===== config.mk =====
export PLATFORM = ihp-sg13g2
export DESIGN_NAME = music_streamer
export DESIGN_NICKNAME = d
export VERILOG_FILES = /design/src/rtl/music_pkg.sv /design/src/rtl/sample_fifo.sv /design/src/rtl/music_streamer.sv
export SDC_FILE = /design/constraint.sdc
export NUM_CORES = 1
export LEC_CHECK = 0
export ABC_AREA = 0
export ABC_CLOCK_PERIOD_IN_PS = 1620
export BUFFER_PORTS_ARGS = -buffer_cell sg13g2_buf_2
export CAP_MARGIN = 15
export CORE_MARGIN = 20
export CORE_UTILIZATION = 46
export DETAILED_ROUTE_END_ITERATION = 6
export PLACE_DENSITY = 0.7
export RECOVER_POWER = 100
export SETUP_SLACK_MARGIN = 0.1
export SLEW_MARGIN = 20
export SYNTH_ARGS = -nofsm -noshare
export SYNTH_HDL_FRONTEND = slang
export SYNTH_SLANG_ARGS = --single-unit

===== constraint.sdc =====
create_clock -name clk -period 1.62 [get_ports clk]
set_input_delay 0.486 -clock clk [delete_from_list [all_inputs] [get_ports clk]]
set_output_delay 0.486 -clock clk [all_outputs]
set_load 0.1 [all_outputs]

===== src/rtl/music_pkg.sv =====
// Shared types and default widths for the music streamer.
package music_pkg;

   typedef enum logic [1:0] {
      ST_IDLE  = 2'd0,
      ST_FETCH = 2'd1,
      ST_DRAIN = 2'd2
   } state_e;

   localparam int DEF_ADDR_WIDTH = 18;
   localparam int DEF_DATA_WIDTH = 8;

endpackage


===== src/rtl/sample_fifo.sv =====
// Small show-ahead synchronous FIFO holding prefetched audio samples.
module sample_fifo #(
   parameter int DATA_WIDTH = 8,
   parameter int FIFO_DEPTH = 4
) (
   input  logic                          clk,
   input  logic                          rst_n,
   input  logic                          flush,
   input  logic                          push,
   input  logic [DATA_WIDTH-1:0]         push_data,
   input  logic                          pop,
   output logic [DATA_WIDTH-1:0]         head,
   output logic [$clog2(FIFO_DEPTH):0]   count,
   output logic                          empty
);

   localparam int AW = $clog2(FIFO_DEPTH);

   logic [DATA_WIDTH-1:0] mem_q [FIFO_DEPTH];
   logic [AW-1:0]         wr_q;
   logic [AW-1:0]         rd_q;
   logic [AW:0]           cnt_q;
   logic                  do_push;
   logic                  do_pop;

   assign empty   = (cnt_q == '0);
   assign do_pop  = pop && !flush && !empty;
   // A push into a full FIFO is still accepted when the head leaves in the same cycle.
   assign do_push = push && !flush && ((cnt_q != (AW+1)'(FIFO_DEPTH)) || do_pop);

   always_ff @(posedge clk or negedge rst_n) begin
      if (!rst_n) begin
         wr_q  <= '0;
         rd_q  <= '0;
         cnt_q <= '0;
      end else if (flush) begin
         wr_q  <= '0;
         rd_q  <= '0;
         cnt_q <= '0;
      end else begin
         if (do_push) wr_q <= wr_q + AW'(1);
         if (do_pop)  rd_q <= rd_q + AW'(1);
         cnt_q <= cnt_q + (AW+1)'(do_push) - (AW+1)'(do_pop);
      end
   end

   always_ff @(posedge clk) begin
      if (do_push) mem_q[wr_q] <= push_data;
   end

   assign head  = mem_q[rd_q];
   assign count = cnt_q;

endmodule


===== src/rtl/music_streamer.sv =====
// Streams a clip of samples from a pipelined ROM through a prefetch FIFO,
// releasing one sample per sample_tick, with optional looping.
module music_streamer
   import music_pkg::*;
#(
   parameter int ADDR_WIDTH  = DEF_ADDR_WIDTH,
   parameter int DATA_WIDTH  = DEF_DATA_WIDTH,
   parameter int ROM_LATENCY = 1,
   parameter int FIFO_DEPTH  = 4
) (
   input  logic                  clk,
   input  logic                  rst_n,
   input  logic                  start,
   input  logic                  stop,
   input  logic                  loop_en,
   input  logic [ADDR_WIDTH-1:0] base_addr,
   input  logic [ADDR_WIDTH-1:0] end_addr,
   input  logic                  sample_tick,
   output logic                  rom_en,
   output logic [ADDR_WIDTH-1:0] rom_addr,
   input  logic [DATA_WIDTH-1:0] rom_data,
   output logic [DATA_WIDTH-1:0] sample_out,
   output logic                  sample_valid,
   output logic                  busy,
   output logic                  done,
   output logic                  underrun
);

   localparam int CNT_W = $clog2(FIFO_DEPTH) + 1;
   localparam int CW    = CNT_W + 1;

   state_e                 state_q, state_d;
   logic [ADDR_WIDTH-1:0]  ptr_q, ptr_d;
   logic [ADDR_WIDTH-1:0]  base_q, base_d;
   logic [ADDR_WIDTH-1:0]  end_q, end_d;
   logic [ROM_LATENCY-1:0] vld_q, vld_d, vld_shift;
   logic [DATA_WIDTH-1:0]  sample_q, sample_d;
   logic                   sample_valid_q, underrun_q;
   logic                   abort;

   logic [CNT_W-1:0]       fifo_count;
   logic                   fifo_empty;
   logic [DATA_WIDTH-1:0]  fifo_head;
   logic [CW-1:0]          inflight_cnt;
   logic                   issue, push, pop;

   always_comb begin
      inflight_cnt = '0;
      for (int i = 0; i < ROM_LATENCY; i++) begin
         inflight_cnt = inflight_cnt + CW'(vld_q[i]);
      end
   end

   // Reads are only issued when the FIFO is guaranteed room for the returning data.
   assign issue = (state_q == ST_FETCH) &&
                  ((CW'(fifo_count) + inflight_cnt) < CW'(FIFO_DEPTH));
   assign push  = vld_q[ROM_LATENCY-1];
   assign abort = stop && (state_q != ST_IDLE);
   assign pop   = sample_tick && !abort && (state_q != ST_IDLE) && !fifo_empty;

   generate
      if (ROM_LATENCY == 1) begin : g_lat1
         assign vld_shift = issue;
      end else begin : g_latn
         assign vld_shift = {vld_q[ROM_LATENCY-2:0], issue};
      end
   endgenerate

   always_comb begin
      state_d  = state_q;
      ptr_d    = ptr_q;
      base_d   = base_q;
      end_d    = end_q;
      done     = 1'b0;
      vld_d    = abort ? '0 : vld_shift;
      sample_d = pop ? fifo_head : sample_q;
      case (state_q)
         ST_IDLE: begin
            if (start && !stop && (inflight_cnt == '0)) begin
               base_d  = base_addr;
               end_d   = (end_addr < base_addr) ? base_addr : end_addr;
               ptr_d   = base_addr;
               state_d = ST_FETCH;
            end
         end
         ST_FETCH: begin
            if (issue) begin
               if (ptr_q == end_q) begin
                  if (loop_en) ptr_d = base_q;
                  else         state_d = ST_DRAIN;
               end else begin
                  ptr_d = ptr_q + ADDR_WIDTH'(1);
               end
            end
         end
         ST_DRAIN: begin
            if (fifo_empty && (inflight_cnt == '0)) begin
               done    = 1'b1;
               state_d = ST_IDLE;
            end
         end
         default: state_d = ST_IDLE;
      endcase
      if (abort) begin
         state_d = ST_IDLE;
         done    = 1'b0;
      end
   end

   always_ff @(posedge clk or negedge rst_n) begin
      if (!rst_n) begin
         state_q        <= ST_IDLE;
         ptr_q          <= '0;
         base_q         <= '0;
         end_q          <= '0;
         vld_q          <= '0;
         sample_q       <= '0;
         sample_valid_q <= 1'b0;
         underrun_q     <= 1'b0;
      end else begin
         state_q        <= state_d;
         ptr_q          <= ptr_d;
         base_q         <= base_d;
         end_q          <= end_d;
         vld_q          <= vld_d;
         sample_q       <= sample_d;
         sample_valid_q <= pop;
         underrun_q     <= sample_tick && !abort && (state_q == ST_FETCH) && fifo_empty;
      end
   end

   sample_fifo #(
      .DATA_WIDTH (DATA_WIDTH),
      .FIFO_DEPTH (FIFO_DEPTH)
   ) u_fifo (
      .clk       (clk),
      .rst_n     (rst_n),
      .flush     (abort),
      .push      (push),
      .push_data (rom_data),
      .pop       (pop),
      .head      (fifo_head),
      .count     (fifo_count),
      .empty     (fifo_empty)
   );

   assign rom_en       = issue;
   assign rom_addr     = ptr_q;
   assign sample_out   = sample_q;
   assign sample_valid = sample_valid_q;
   assign underrun     = underrun_q;
   assign busy         = (state_q != ST_IDLE);

endmodule


==> PnR_summary.wiki, run 1 <==
{| class="wikitable"
! Metric !! Value
|-
| Hold_sp || base_q[17]$_DFFE_PN0P_
|-
| WHS Endpoint || base_q[17]$_DFFE_PN0P_
|-
| Post-route ant nets || 0
|-
| Pins over their fanout limit || 1
|-
| Crit path time final || 1610 ps
|-
| Clock root buffer || buf_8
|-
| Most frequent standard cell in the layout excluding fill and tap cells || buf_1
|-
| CTS tree || done
|-
| Cells after synthesis || 546
|-
| Part of the Yosys area used for sequential elements || 49.0%
|-
| Type of the worst setup path || in -> reg
|-
| Overall global routing resource usage || 7.92%
|-
| Max-capacitance violation count || 0
|-
| Share of layout cells above drive strength 1 || 18.6%
|-
| PnR Total Power || 9.90 mW
|-
| Vias || 4764
|-
| Final net count || 829
|-
| Avg Synthesized Cell Area || 19.4 um2
|-
| Xor and xnor fraction of the mapped netlist area || 5.75%
|-
| DRC violations left || 0
|-
| Last weighted congestion value of the routability-driven placer || 0.493
|-
| Wire length of the first global-routing pass || 32900 um
|-
| Taps Inserted || 0
|-
| Post-synthesis mux area share || 20.8%
|-
| Number of distinct library cell variants in the gate-level netlist after synthesis || 38
|-
| Total wire length || 22000 um
|-
| Critical register-to-register path startpoint || rom_addr[3]$_DFFE_PN0P_
|-
| Site Rows || 39
|-
| Number of non-filler instances in the completed layout || 792
|-
| Final max-slew violation count || 0
|-
| Post-synthesis sequential element count || 106
|-
| Crit path required time || 1800 ps
|-
| CP max FO || 8
|-
| Iteration-0 DRC Markers || 349
|-
| Layout Utilization || 59.8%
|-
| Endpoint of the worst register-to-register path || rom_addr[14]$_DFFE_PN0P_
|-
| Layout overhead on the synthesized area || 25.8%
|-
| Combinational family with the most area after synthesis || multiplexers
|-
| Depth of the CTS H-tree || 4
|-
| Clock insertion delay at the later pin of the skew report || 300 ps
|-
| Unrepaired setup endpoints after global routing || yes
|-
| CP startpoint kind || input pin
|-
| Pin count of the biggest net entering global routing || 17
|-
| Data arrival at the endpoint of the critical path || 1790 ps
|-
| Result of the run || finished with violations
|-
| Hold violation count in the final report || 0
|-
| Setup violations, final || 0
|-
| Endpoint class of the critical path || flip-flop
|-
| Via count of the first global-routing pass || 4773
|-
| Cell leakage power || 657 nW
|-
| Inserted Diodes || 0
|-
| Die Height || 192 um
|-
| Post-detailed-placement half-perimeter wirelength || 17000 um
|-
| Drt pass-1 iters || 4
|-
| Overall overflow remaining after global route || 0
|-
| Compound-gate portion of the synthesized area || 6.63%
|-
| Count of input and output buffers || 80
|-
| Drt via density || 6.02
|-
| Post-placement worst setup slack || -316 ps
|-
| Combined area of all synthesized cells || 0.0106 mm2
|-
| Number of warning messages in the yosys log || 1
|-
| Commonest non-fill, non-tap cells in the layout || 147 x buf_1, 97 x mux2_1, 89 x dfrbpq_1
|-
| Achievable frequency || 623 MHz
|-
| Initial core utilization || 47.6%
|-
| Worst hold slack across all endpoints || 310 ps
|-
| Worst Hold Path Cells || 2
|-
| Violations in the final reports || fanout limit
|-
| Relative slew slack || 82.4%
|-
| Synthesized-area fraction occupied by and/or/nand/nor cells || 12.5%
|-
| Final clock period utilization by the worst path || 99.1%
|-
| Overall die area || 0.0368 mm2
|-
| Number of clock buffers inserted by TritonCTS || 17
|-
| Clock-pin slew on the worst setup and hold paths || 30 ps
|-
| Antenna violations before repair || 0
|-
| Max IR drop VDD || 0.0175 V
|-
| Path category of the worst min-delay check || reg -> reg
|-
| Slew @ Worst Pin || 440 ps
|-
| Cell count after placement || 735
|-
| Post-Route Skew || 4.78 ps
|-
| Routed WL per cell || 27.7 um
|-
| Area of the placeable core || 0.0223 mm2
|-
| Width of the chip || 192 um
|-
| Sink count of the clock tree || 106
|-
| Number of I/O pins || 81
|-
| Primary FF master, synth || dfrbpq_1
|-
| Total power density per cell area || 743 mW/mm2
|-
| Worst Setup Slack, final || 14.7 ps
|-
| Setup slack of the worst register-to-register path || 100 ps
|-
| Logic depth of the worst register-to-register path || 9
|-
| CTS max path bufs || 2
|}
==> kinds of logic after synthesis <==
kind of cell | count (synthesis)
flip-flops | 106
buffers and inverters | 70
other | 1
XOR/XNOR | 42
AO/OA/AOI/OAI | 69
AND/OR/NAND/NOR | 146
multiplexers | 112
==> registers in the layout, summed over array words and instances, names as in the netlist, 3 cells and up <==
signal	count
u_fifo.mem_q	32
base_q	18
end_q	18
rom_addr	18
sample_out	8
u_fifo.count	3
==> routing by layer <==
layer	GRT usage (%)	vias to the layer above	wire, um
Metal1	-	2448	-
Metal2	21.4	2176	12400
Metal3	11.4	140	8740
Metal4	0.0123	0	806
Metal5	0	-	0
==> worst max-delay path, stage by stage <==
cell and delay [ps]:
buf_16 60, nor2b_2 80, o21ai_1 140, nand4_1 220, a221oi_1 280, buf_4 210, mux2_2 190, mux2_1 110
==> cell usage after synthesis, types with 7 or more instances <==
master	n	area share, %
nand2_1	41	2.8
dfrbpq_1	106	49
nand2b_1	17	1.5
a22oi_1	21	2.1
nor2_1	23	1.6
nor2b_1	10	0.86
buf_1	13	0.89
nor3_1	9	0.77
mux2_1	97	17
o21ai_1	14	1.2
nand3_1	12	1.0
xnor2_1	38	5.2
inv_1	36	1.8
mux4_1	8	2.9
nand4_1	9	0.92
a21oi_1	26	2.2
buf_2	13	1.1
mux2_2	7	1.3
==> timing repair <==
item / CTS / global route
hold buffers: 0 / 0
endpoints found under the setup margin: 24 / 34
pin swaps: 6 / 17
gates resized for setup: 11 / 28
setup buffers: 6 / 19
==> metrics by stage <==
stage,area (um2),TNS (ps)
2_1_floorplan,11100,-64.8
3_3_place_gp,12300,-3410
3_5_place_dp,12300,-5200
4_1_cts,13200,0
5_1_grt,13300,-167
6_report,13300,0
==> power breakdown <==
part | switching [mW] | internal (mW) | total [mW]
registers | 0.385 | 4.63 | 5.02
clock network | 0.780 | 1.55 | 2.33
logic | 1.46 | 1.09 | 2.55
==> area by class of cell <==
class	count	area, um2
clock buffers	26	815
flip-flops and latches	106	5220
clock inverters	6	32.7
multi-input cells	369	4950
fillers	1124	8960
inverters	37	214
tie cells	32	232
repair buffers	216	1860
==> worst max path at each step <==
stage | from | end | slack (ps) | depth (start not counted)
after floorplan | stop | done | -60 | 2
after global placement | base_addr[10] | end_q[2]$_DFFE_PN0P_ | -210 | 9
after detailed placement | base_addr[10] | end_q[2]$_DFFE_PN0P_ | -320 | 9
after CTS | u_fifo.count[2]$_DFF_PN0_ | done | 60 | 3
after global routing | base_addr[16] | end_q[5]$_DFFE_PN0P_ | -30 | 9
final | end_addr[12] | end_q[2]$_DFFE_PN0P_ | 10 | 8
No activity file was read; power rests on OpenSTA's default activity.
==> run 2: changes to the inputs <==
CELL_PAD_IN_SITES_DETAIL_PLACEMENT = 2   (was default)
CELL_PAD_IN_SITES_GLOBAL_PLACEMENT = 2   (was default)
CORE_UTILIZATION = 37   (was 46)
PLACE_DENSITY = default   (was 0.7)
PLACE_DENSITY_LB_ADDON = 0.1   (was default)
==> PnR_summary.wiki, run 2 (same netlist as run 1, synthesis figures left out) <==
{| class="wikitable"
! Metric !! Value
|-
| Result of the run || finished with violations
|-
| Violations in the final reports || fanout limit
|-
| CTS tree || done
|-
| Drt via density || 5.90 (-2.0%)
|-
| Post-route cell area || 0.0138 mm2 (+3.3%)
|-
| Number of flip-flops under the largest register name || 32 (unchanged)
|-
| CTS max path bufs || 2 (unchanged)
|-
| Setup violations, final || 0 (unchanged)
|-
| Post-detailed-placement half-perimeter wirelength || 20200 um (+19%)
|-
| Commonest non-fill, non-tap cells in the layout || 170 x buf_1, 97 x mux2_1, 91 x dfrbpq_1
|-
| Number of clock buffers inserted by TritonCTS || 17 (unchanged)
|-
| Taps Inserted || 0 (unchanged)
|-
| Layout overhead on the synthesized area || 29.9%
|-
| Area of the placeable core || 0.0281 mm2 (+26%)
|-
| Most frequent standard cell in the layout excluding fill and tap cells || buf_1
|-
| Total power density per cell area || 732 mW/mm2 (-1.5%)
|-
| Total wire length || 26500 um (+20%)
|-
| Clock insertion delay at the later pin of the skew report || 310 ps (about the same)
|-
| Routed WL per cell || 32.2 um (+16%)
|-
| Overall overflow remaining after global route || 0 (unchanged)
|-
| Width of the chip || 209 um (+9.1%)
|-
| Delay of the slowest cell on the worst path || 240 ps (-40 ps)
|-
| Total of hold buffers inserted after clock tree synthesis || 0 (unchanged)
|-
| Final max-slew violation count || 0 (unchanged)
|-
| Unrepaired setup endpoints after global routing || yes
|-
| Max-capacitance violation count || 0 (unchanged)
|-
| Wire length of the first global-routing pass || 40200 um (+22%)
|-
| Number of I/O pins || 81 (unchanged)
|-
| CP startpoint kind || input pin
|-
| Iteration-0 DRC Markers || 186 (-47%)
|-
| Inserted Diodes || 0 (unchanged)
|-
| Post-Route Skew || 16.3 ps (+11.5 ps)
|-
| CP max FO || 8 (unchanged)
|-
| Fin Setup TNS || 0 ps (unchanged)
|-
| Slew @ Worst Pin || 443 ps (+3.17 ps)
|-
| Most common cell type on the critical path || a221oi_1
|-
| Hold violation count in the final report || 0 (unchanged)
|-
| Share of layout cells above drive strength 1 || 20.3% (+1.8 points)
|-
| Pin count of the biggest net entering global routing || 17 (unchanged)
|-
| DRC violations left || 0 (unchanged)
|-
| Most flops, register || u_fifo.mem_q
|-
| Vias || 4846 (+1.7%)
|-
| Path category of the worst min-delay check || reg -> reg
|-
| Hold_sp || base_q[14]$_DFFE_PN0P_
|-
| Achievable frequency || 632 MHz (+1.4%)
|-
| Final clock period utilization by the worst path || 97.7% (-1.3 points)
|-
| Drt pass-1 iters || 4 (unchanged)
|-
| Depth of the CTS H-tree || 4 (unchanged)
|-
| Sink count of the clock tree || 106 (unchanged)
|-
| Post-route ant nets || 0 (unchanged)
|-
| Number of non-filler instances in the completed layout || 822 (+3.8%)
|-
| Cell count after placement || 754 (+2.6%)
|-
| Overall die area || 0.0438 mm2 (+19%)
|-
| Post-placement cell area || 0.0125 mm2 (+1.8%)
|-
| PnR Total Power || 10.1 mW (+1.7%)
|-
| Clock-pin slew on the worst setup and hold paths || 30 ps (about the same)
|-
| Cell leakage power || 973 nW (+48%)
|-
| Last weighted congestion value of the routability-driven placer || 0.522 (+6.0%)
|-
| Via count of the first global-routing pass || 5389 (+13%)
|-
| Site Rows || 44 (+13%)
|-
| Initial core utilization || 37.7% (-9.8 points)
|-
| Endpoint class of the critical path || flip-flop
|-
| Critical register-to-register path startpoint || end_q[6]$_DFFE_PN0P_
|-
| Overall global routing resource usage || 8.07% (+0.15 points)
|-
| Worst-path cell chain || buf_16, inv_8, a221oi_1, a22oi_1, nor4_2, a221oi_1, buf_2, buf_8, mux2_2, mux2_1
|-
| Clock root buffer || buf_8
|-
| Data arrival at the endpoint of the critical path || 1770 ps (-20 ps)
|-
| Crit path required time || 1810 ps (about the same)
|-
| Antenna violations before repair || 0 (unchanged)
|-
| Max IR drop VDD || 0.00935 V (-47%)
|-
| Type of the worst setup path || in -> reg
|-
| Die Height || 209 um (+9.1%)
|-
| Cell at the slowest stage of the critical path || a221oi_1
|-
| Count of input and output buffers || 80 (unchanged)
|-
| Final net count || 859 (+3.6%)
|-
| Crit path time final || 1580 ps (-21.8 ps)
|-
| Relative slew slack || 82.3% (-0.13 points)
|-
| Pins over their fanout limit || 1 (unchanged)
|-
| Startpoint of the most critical setup path || end_addr[16]
|-
| Layout Utilization || 49.0% (-11 points)
|}
-- run 2: path summary, 6_finish.rpt --
kind	end	slack, ps	cells after the start
setup / recovery	end_q[6]$_DFFE_PN0P_	40	10
hold / removal	base_q[14]$_DFFE_PN0P_	300	2
setup reg to reg	rom_addr[9]$_DFFE_PN0P_	100	10
hold reg to reg	base_q[14]$_DFFE_PN0P_	300	2
max in group asynchronous	rom_addr[14]$_DFFE_PN0P_	490	3
min in group asynchronous	rom_addr[2]$_DFFE_PN0P_	530	1
-- run 2: layout make-up --
type | count | area (um2)
multi-input combinational | 369 | 5000
inverter | 37 | 218
fill | 1739 | 14300
timing repair buffer | 246 | 2250
clock inverter | 6 | 32.7
clock buffer | 26 | 815
tie | 32 | 232
sequential | 106 | 5220
-- run 2: power by group --
part / switching [mW] / internal [mW]
Clock: 0.827 / 1.55
Combinational: 1.55 / 1.13
Sequential: 0.379 / 4.63
Total: 2.76 / 7.32
-- run 2: layer usage --
layer | vias to the layer above | wire length [um] | track usage (%)
Metal1 | 2514 | - | -
Metal2 | 2270 | 15200 | 21.6
Metal3 | 62 | 10700 | 11.8
Metal4 | 0 | 595 | 0
Metal5 | - | 0 | 0
-- run 2: through the flow --
stage                     hold slack (ps)  setup WS (ps)
after global placement                292           -237
after CTS                             306           82.8
final                                 300           36.6
after detailed placement              294           -324
after floorplan                       276          -64.8
after global routing                  313          -72.7
-- run 2: critical path, delay by kind of cell --
family                 cells  cell delay [ps]
AO/OA/AOI/OAI              3              560
buffers and inverters      4              280
multiplexers               2              250
AND/OR/NAND/NOR            1              180
-- run 2: timing repair --
| action | 4_1_cts | 5_1_grt |
|---|---|---|
| setup endpoints to repair | 28 | 36 |
| pin swaps | 14 | 22 |
| hold endpoints to repair | 0 | 0 |
| setup buffers | 12 | 24 |
| resized for setup | 17 | 30 |
==> run 3: changes to the inputs <==
GPL_ROUTABILITY_DRIVEN = 0   (was default)
REMOVE_ABC_BUFFERS = 1   (was default)
==> PnR_summary.wiki, run 3 (same netlist as run 1, synthesis figures left out) <==
{| class="wikitable"
! Metric !! Value
|-
| Unrepaired setup endpoints after global routing || yes
|-
| Final clock period utilization by the worst path || 101% (+3.6 points)
|-
| Post-placement worst setup slack || -331 ps (-7.79 ps)
|-
| Layout Utilization || 48.9% (-0.071 points)
|-
| Total power density per cell area || 726 mW/mm2 (-0.80%)
|-
| Total wire length || 26500 um (+0.37%)
|-
| Most flops, register || u_fifo.mem_q
|-
| Post-route ant nets || 0 (unchanged)
|-
| Worst hold slack across all endpoints || 318 ps (+17.9 ps)
|-
| Slew @ Worst Pin || 556 ps (+112 ps)
|-
| Max IR drop VDD || 0.0195 V (+110%)
|-
| Vias || 4881 (+0.72%)
|-
| Overall overflow remaining after global route || 0 (unchanged)
|-
| Post-detailed-placement half-perimeter wirelength || 20000 um (-1.2%)
|-
| Post-Route Skew || 17.1 ps (+0.744 ps)
|-
| Number of flip-flops under the largest register name || 32 (unchanged)
|-
| Drt pass-1 iters || 4 (unchanged)
|-
| Setup violations, final || 10 (+10)
|-
| Violations in the final reports || fanout limit, setup timing
|-
| Wire length on Metal4 || 604 um (+1.5%)
|-
| Post-route cell area || 0.0137 mm2 (-0.15%)
|-
| Clock insertion delay at the later pin of the skew report || 310 ps (about the same)
|-
| Routed WL per cell || 32.9 um (+2.4%)
|-
| Depth of the CTS H-tree || 4 (unchanged)
|-
| CP startpoint kind || input pin
|-
| Clock root buffer || buf_8
|-
| Result of the run || finished with violations
|-
| Achievable frequency || 609 MHz (-3.5%)
|-
| Path category of the worst min-delay check || reg -> reg
|-
| Clock-pin slew on the worst setup and hold paths || 30 ps (about the same)
|-
| Commonest non-fill, non-tap cells in the layout || 153 x buf_1, 98 x dfrbpq_1, 97 x mux2_1
|-
| Relative slew slack || 77.8% (-4.5 points)
|-
| Overall global routing resource usage || 7.91% (-0.16 points)
|-
| Hold violation count in the final report || 0 (unchanged)
|-
| Final max-slew violation count || 0 (unchanged)
|-
| Overall die area || 0.0438 mm2 (unchanged)
|-
| Max-capacitance violation count || 0 (unchanged)
|-
| Pins over their fanout limit || 1 (unchanged)
|-
| Number of clock buffers inserted by TritonCTS || 17 (unchanged)
|-
| Worst Setup Slack, final || -21.5 ps (-58.1 ps)
|-
| Most frequent standard cell in the layout excluding fill and tap cells || buf_1
|-
| Antenna violations before repair || 0 (unchanged)
|-
| CTS tree || done
|-
| Inserted Diodes || 0 (unchanged)
|-
| Final net count || 852 (-0.81%)
|-
| PnR Total Power || 9.98 mW (-0.94%)
|-
| Wire length of the first global-routing pass || 39300 um (-2.1%)
|-
| Area of the placeable core || 0.0281 mm2 (unchanged)
|-
| Post-placement cell area || 0.0124 mm2 (-1.0%)
|-
| Sink count of the clock tree || 106 (unchanged)
|-
| Layout overhead on the synthesized area || 29.7%
|-
| Share of layout cells above drive strength 1 || 19.4% (-0.96 points)
|-
| Width of the chip || 209 um (unchanged)
|-
| CP max FO || 8 (unchanged)
|-
| Die Height || 209 um (unchanged)
|-
| Type of the worst setup path || in -> reg
|-
| Endpoint class of the critical path || flip-flop
|-
| Count of input and output buffers || 80 (unchanged)
|-
| Crit path required time || 1810 ps (about the same)
|-
| Pin count of the biggest net entering global routing || 17 (unchanged)
|-
| Number of I/O pins || 81 (unchanged)
|-
| Via count of the first global-routing pass || 5411 (+0.41%)
|-
| Metal2 Routed Length || 15400 um (+1.4%)
|-
| Cell leakage power || 976 nW (+0.29%)
|-
| Site Rows || 44 (unchanged)
|-
| Taps Inserted || 0 (unchanged)
|-
| Drt via density || 6.06 (+2.7%)
|-
| Initial core utilization || 37.7% (unchanged)
|-
| DRC violations left || 0 (unchanged)
|-
| Metal3 WL || 10600 um (-1.1%)
|-
| CTS max path bufs || 2 (unchanged)
|-
| Iteration-0 DRC Markers || 217 (+17%)
|-
| Crit path time final || 1640 ps (+58.1 ps)
|-
| Data arrival at the endpoint of the critical path || 1830 ps (+60 ps)
|}
==> run 3: routing by layer <==
metal	share of wire, %	track usage (%)
Metal3	40	11.5
Metal2	58	21.1
Metal4	2.3	0.121
Metal5	0	0
==> run 3: area by class of cell <==
class / count / area, um2
clock inverter: 6 / 32.7
sequential: 106 / 5210
clock buffer: 17 / 749
multi-input combinational: 369 / 4980
fill: 1754 / 14400
inverter: 37 / 221
timing repair buffer: 239 / 2320
tie: 32 / 232
==> run 3: critical path: stages <==
cell and delay, ps:
buf_16 50, nor2b_2 110, a221oi_1 80, buf_1 110
nand3_1 40, nand4_1 140, buf_4 120, a221oi_1 140
buf_2 150, buf_8 110, mux2_2 180, mux2_1 120
==> run 3: worst paths after layout <==
kind	start	endpoint	slack, ps	cells after the start
max in group asynchronous	rst_n	push$_DFF_PN0_	530	3
min in group asynchronous	rst_n	base_q[7]$_DFFE_PN0P_	520	1
min	u_fifo.mem_q[0][7]$_DFFE_PP_	u_fifo.mem_q[0][7]$_DFFE_PP_	320	1
max	base_addr[17]	end_q[6]$_DFFE_PN0P_	-20	12
max reg2reg	rom_addr[1]$_DFFE_PN0P_	rom_addr[5]$_DFFE_PN0P_	70	10
min reg2reg	u_fifo.mem_q[0][7]$_DFFE_PP_	u_fifo.mem_q[0][7]$_DFFE_PP_	320	1
==> run 3: timing repair <==
item / in CTS / in global routing
setup buffers: 14 / 22
pin swaps: 19 / 31
hold buffers: 0 / 0
resized for setup: 28 / 44
endpoints found under the setup margin: 38 / 38
==> run 3: report_power, final <==
part	switching, mW	internal, mW	total, mW
Combinational	1.58	1.14	2.72
Clock	0.787	1.49	2.28
Sequential	0.360	4.62	4.98
==> run 3: metrics by stage <==
stage	std cells	setup TNS, ps
after floorplan	544	-115030
after global placement	747	-4650
after detailed placement	747	-5820
after CTS	784	0
after global routing	806	-950
final	806	-95.7
